===== src/rtl/branch_predictor.sv =====
// Fetch-side branch predictor: direct-mapped 2-bit saturating counters with a
// tagged branch target buffer, plus resolved-branch / mispredict counters.
module branch_predictor #(
  parameter int IDX_W = 6
) (
  input  logic        clk,
  input  logic        rst_n,
  output logic        ready,
  input  logic [31:0] pred_pc,
  output logic        pred_taken,
  output logic [31:0] pred_target,
  input  logic        upd_valid,
  input  logic [31:0] upd_pc,
  input  logic        upd_br_en,
  input  logic [31:0] upd_target,
  input  logic        upd_pred_taken,
  input  logic [31:0] upd_pred_target,
  output logic [31:0] branch_count,
  output logic [31:0] mispredict_count
);

  localparam int DEPTH = 2 ** IDX_W;
  localparam int TAG_W = 30 - IDX_W;

  typedef enum logic {INIT, RUN} state_t;

  state_t           state, state_next;
  logic [IDX_W-1:0] init_idx, init_idx_next;
  logic             ready_next;

  logic [1:0]       cnt_q    [DEPTH];
  logic [DEPTH-1:0] valid_q;
  logic [TAG_W-1:0] tag_q    [DEPTH];
  logic [31:0]      target_q [DEPTH];

  logic [IDX_W-1:0] pred_idx, upd_idx;
  logic [TAG_W-1:0] pred_tag, upd_tag;
  logic             pred_hit;
  logic             upd_en, realloc, mispredict;
  logic [1:0]       cnt_base, cnt_new;
  logic             unused_pc_bits;

  assign unused_pc_bits = ^{pred_pc[1:0], upd_pc[1:0]};

  // Prediction reads registered table state only, so a same-cycle update is not bypassed.
  assign pred_idx    = pred_pc[IDX_W+1:2];
  assign pred_tag    = pred_pc[31:IDX_W+2];
  assign pred_hit    = valid_q[pred_idx] && (tag_q[pred_idx] == pred_tag);
  assign pred_taken  = ready && pred_hit && cnt_q[pred_idx][1];
  assign pred_target = pred_taken ? target_q[pred_idx] : pred_pc + 32'd4;

  assign upd_idx    = upd_pc[IDX_W+1:2];
  assign upd_tag    = upd_pc[31:IDX_W+2];
  assign upd_en     = (state == RUN) && upd_valid;
  assign realloc    = !valid_q[upd_idx] || (tag_q[upd_idx] != upd_tag);
  assign mispredict = (upd_pred_taken != upd_br_en) ||
                      (upd_pred_taken && upd_br_en && (upd_pred_target != upd_target));

  // A reallocated entry restarts from weakly-not-taken before the step.
  always_comb begin
    cnt_base = realloc ? 2'b01 : cnt_q[upd_idx];
    cnt_new  = cnt_base;
    if (upd_br_en) begin
      if (cnt_base != 2'b11) cnt_new = cnt_base + 2'b01;
    end else begin
      if (cnt_base != 2'b00) cnt_new = cnt_base - 2'b01;
    end
  end

  always_comb begin
    state_next    = state;
    init_idx_next = init_idx;
    ready_next    = ready;
    if (state == INIT) begin
      init_idx_next = init_idx + 1'b1;
      if (&init_idx) begin
        state_next = RUN;
        ready_next = 1'b1;
      end
    end
  end

  always_ff @(posedge clk) begin
    if (!rst_n) begin
      state            <= INIT;
      init_idx         <= '0;
      ready            <= 1'b0;
      branch_count     <= '0;
      mispredict_count <= '0;
    end else begin
      state    <= state_next;
      init_idx <= init_idx_next;
      ready    <= ready_next;
      if (upd_en) begin
        if (branch_count != 32'hFFFF_FFFF) branch_count <= branch_count + 32'd1;
        if (mispredict && (mispredict_count != 32'hFFFF_FFFF))
          mispredict_count <= mispredict_count + 32'd1;
      end
    end
  end

  // Table contents are not reset directly; the INIT sweep clears them one entry per cycle.
  always_ff @(posedge clk) begin
    if (rst_n) begin
      if (state == INIT) begin
        cnt_q[init_idx]   <= 2'b01;
        valid_q[init_idx] <= 1'b0;
      end else if (upd_valid) begin
        cnt_q[upd_idx] <= cnt_new;
        if (upd_br_en) begin
          valid_q[upd_idx]  <= 1'b1;
          tag_q[upd_idx]    <= upd_tag;
          target_q[upd_idx] <= upd_target;
        end else if (realloc) begin
          valid_q[upd_idx] <= 1'b0;
        end
      end
    end
  end

endmodule


===== config.mk =====
export PLATFORM = asap7
export DESIGN_NAME = branch_predictor
export DESIGN_NICKNAME = d
export VERILOG_FILES = /design/src/rtl/branch_predictor.sv
export SDC_FILE = /design/constraint.sdc
export NUM_CORES = 2
export LEC_CHECK = 0
export ABC_CLOCK_PERIOD_IN_PS = 910
export BUFFER_PORTS_ARGS = -buffer_cell BUFx2_ASAP7_75t_R
export CORE_MARGIN = 1
export CORE_UTILIZATION = 59
export CORNER = TC
export CTS_BUF_LIST = BUFx16f_ASAP7_75t_R
export CTS_CLUSTER_DIAMETER = 20
export DETAILED_ROUTE_END_ITERATION = 6
export PLACE_DENSITY = 0.78
export REMOVE_ABC_BUFFERS = 1
export SYNTH_ARGS = -nofsm -noshare
export SYNTH_HDL_FRONTEND = slang
export SYNTH_SLANG_ARGS = --single-unit

===== constraint.sdc =====
# times in ps, capacitances in fF
create_clock -name clk -period 910 [get_ports clk]
set_input_delay 136.5 -clock clk [delete_from_list [all_inputs] [get_ports clk]]
set_output_delay 136.5 -clock clk [all_outputs]
set_load 1 [all_outputs]

==> flow_summary_export.csv <==
group,metric,value,unit
place,hpwl,57600,um
timing,slew_headroom,-16.1,%
layout,seqCellArea,0.00112,sq mm
place,portBuffers,228,
timing,post-route-min-period,934,ps
clock_network,h-tree-depth,4,
critical_path,worstPathRequired,774,ps
layout,stdcell_area,0.00290,sq mm
detailed_routing,wl,93900,um
detailed_routing,drt_iter0_markers,6738,
timing,setup_slack,-23.9,ps
worst_hold_path,hold_path_class,"input port to flip-flop",
critical_path,crit_type,"input port to output pin",
critical_path,worst_ep_arrival_time,797,ps
global_routing,grt.total_usage,20.9,%
power,p_leak,2800,nW
synth,synthArstFlopShare,0,%
synth,ys_ff_latch,3848,
critical_path,r2r_cells,7,
layout,nNetsFinal,21300,
floorplanning,initial_core_util,59.3,%
floorplanning,die_area,0.00510,sq mm
clock_network,cts_tree,"built",
detailed_routing,via_count,221000,
floorplanning,coreArea,0.00480,sq mm
place,pre_cts_ws,-4.99,ps
place,postPlaceCellArea,0.00280,sq mm
synth,ys.flop_type,"DFFHQNx1",
outcome,status,"finished, violations left",
critical_path,worstPathBufferInverterCount,6,
timing,fmax,1070,MHz
synth,yosys_warnings,1,
floorplanning,ios,231,
layout,fillers,24000,
layout,area_growth_syn_to_layout,1.88,%
power,p_sw,2.53,mW
detailed_routing,drc,0,
power,sw_frac_of_total,26.0,%
worst_hold_path,hp-start,"upd_pc[29]",
power,power_frac_seq,51.6,%
worst_hold_path,holdPathStages,2,
clock_network,root_buffer,"BUFx16f",
clock_network,ctsHoldBuffers,0,
layout,drive_above_1_share,23.8,%
synth,yosysSeqAreaShare,39.4,%
power,p_int,7.21,mW
layout,utilization,60.4,%
global_routing,grt_pass1_vias,181000,
global_routing,grt_pass1_wl,127000,um
layout,fin_cells,22100,
power,ir_drop,0.00258,V
critical_path,crit_chain,"BUFx8, BUFx12f, AND2x2, AO21x1, AOI221x1, AO221x2, BUFx3, NAND2x1, AND3x1, AO21x1, OR5x1, OR4x1, OR5x1, BUFx10, BUFx4f, OA21x2, BUFx2",
floorplanning,fp-row-count,256,
detailed_routing,drt-m2-wl,26200,um
synth,ys_types,54,
timing,hold_viol,0,
critical_path,worstSetupEndpointType,"output pin",
global_routing,grt_overflow,0,
clock_network,path_clk_slew,18,ps
timing,setup_viol,32,
place,gp_congestion,0.669,
critical_path,slowest_delay,55,ps
power,power.share.combinational,10.9,%
clock_network,cts_sinks,3848,
critical_path,reg2reg_to,"target_q[13][1]$_DFFE_PP_",
critical_path,cp_max_fo,63,
critical_path,start_kind,"input port",
timing,timing.final.crit_share,103,%
floorplanning,die_w,71.4,um
power,power.density,3360,mW/mm^2
detailed_routing,first_pass_iters,6,
layout,antenna-diode-count,0,
floorplanning,die_height,71.4,um
detailed_routing,ant_nets,0,
timing,tightestPinTransition,372,ps
outcome,violations,"max-slew violations, negative setup slack",
place,place_inst,21700,
timing,slew_violations,80,
critical_path,cp_top_family,"simple AND/OR/NAND/NOR gates",
critical_path,worstReg2RegStart,"state$_SDFF_PN0_",
critical_path,r2r_setup_slack,260,ps
detailed_routing,dr_wl_m4,19600,um
synth,syn_area_per_cell,0.128,sq um
timing,fin_skew,19.1,ps
detailed_routing,vias_per_cell,10.0,
clock_network,cts_made_buffers,203,
power,clkPwrFrac,37.5,%
global_routing,grt_max_degree,105,
power,p_total,9.74,mW
synth,syn_inst,22300,
critical_path,crit_slowest_cell,"OR5x1",
worst_hold_path,holdPathEnd,"tag_q[63][21]$_DFFE_PP_",
flow_run,maxCapViolCount,0,
synth,syn_area,0.00284,sq mm
detailed_routing,wl_per_cell,4.24,um
clock_network,insertion_delay,137,ps
clock_network,clockBufferDepth,4,
detailed_routing,wl_m3,42500,um
layout,multi_input_area,0.00150,sq mm
## synth_stat cells (168+ instances only)
cell	n	area, sq um
AO21x1	4738	414
DFFHQNx1	3848	1120
NOR2x1	3613	316
BUFx2	2188	160
AND2x2	1147	100
INVx1	909	39.8
NAND2x1	703	61.5
OA211x2	699	81.5
OR3x1	570	49.9
OA22x2	541	78.9
OA21x2	440	44.9
AO221x1	309	45.1
AND3x1	282	24.7
OA222x2	253	44.3
OAI22x1	232	33.8
OR4x1	213	21.7
OAI21x1	203	23.7
OR2x2	178	15.6
AND4x1	168	17.1
## power by group through the flow
stage	clock, mW	combinational (mW)	sequential, mW
after floorplan	0	0.664	5.20
after global placement	0	1.00	5.20
after detailed placement	0	1.00	5.20
after CTS	3.61	1.01	5.04
after global routing	3.75	1.06	5.02
final	3.66	1.06	5.03
## per-stage QoR
stage / hold slack (ps) / TNS (ps)
floorplan: 56.8 / -1487380
global placement: 59.6 / -29.0
detailed placement: 59.3 / -36.5
CTS: 16.1 / 0
global route: 33.2 / -154
finish: 40.4 / -532
## cell type report
type | instances | share of cell area (%)
multi-input cells | 15100 | 51.8
repair buffers | 1109 | 4.32
repair inverters | 1 | 0.00403
clock inverters | 149 | 0.424
inverters | 914 | 1.41
well taps | 770 | 0.775
flip-flops and latches | 3848 | 38.7
clock buffers | 227 | 2.51
## sequential cells by signal, indices dropped and copies added (netlist names)
register / cells
tag_q: 1536
ready: 1
state: 1
mispredict_count: 32
target_q: 2048
valid_q: 64
init_idx: 6
cnt_q: 128
branch_count: 32
## layer usage
metal	track usage, %	up-vias	share of wire (%)
M1	-	75100	-
M2	44.9	119000	28
M3	40.8	24300	45
M4	10.0	3134	21
M5	6.95	217	5.7
M6	0	6	0.26
M7	0	-	0.017
## worst reg2reg max path: stages, from the launching register on
cell      delay, ps
DFFHQNx2        119
INVx2            41
AND3x1           71
BUFx6f           56
AND3x1          182
BUFx6f           67
NOR2x1           80
AO21x1           27
## timing repair
action	4_1_cts	5_1_grt
pin swaps	0	33
setup buffers	5	33
gates resized for setup	5	113
setup endpoints to repair	13	32
cloned	1	9
## layout by cell type, fill, tap and decap left out, types with 440 or more instances in the layout
cell,Yosys,final
OR3x1,570,569
AND2x2,1147,1140
OA22x2,541,541
BUFx3,136,490
NAND2x1,703,695
NOR2x1,3613,3612
OA211x2,699,699
INVx1,909,928
AO21x1,4738,4735
OA21x2,440,440
DFFHQNx1,3848,3847
## worst max-delay path by stage
stage	startpoint	end	slack [ps]	cells after the start
global route	pred_pc[2]	pred_target[31]	-10	16
floorplan	pred_pc[2]	pred_target[3]	-2327	11
global placement	pred_pc[3]	pred_target[3]	-4	17
CTS	pred_pc[3]	pred_target[2]	0.05	17
detailed placement	pred_pc[3]	pred_target[3]	-5	17
finish	pred_pc[2]	pred_target[23]	-24	17
## logic make-up (layout without fill, tap and decap cells)
family	after synthesis	count (layout)	synth area share [%]
AOI/OAI and AO/OA	8073	8073	30.5
and+or+nand+nor	6957	6957	21.7
DFF	3848	3848	39.4
buffers and inverters	3295	2400	7.78
xor gates and xnor gates	89	89	0.502
adders and majority gates	1	1	0.00461
No activity file was read; power rests on OpenSTA's default activity.
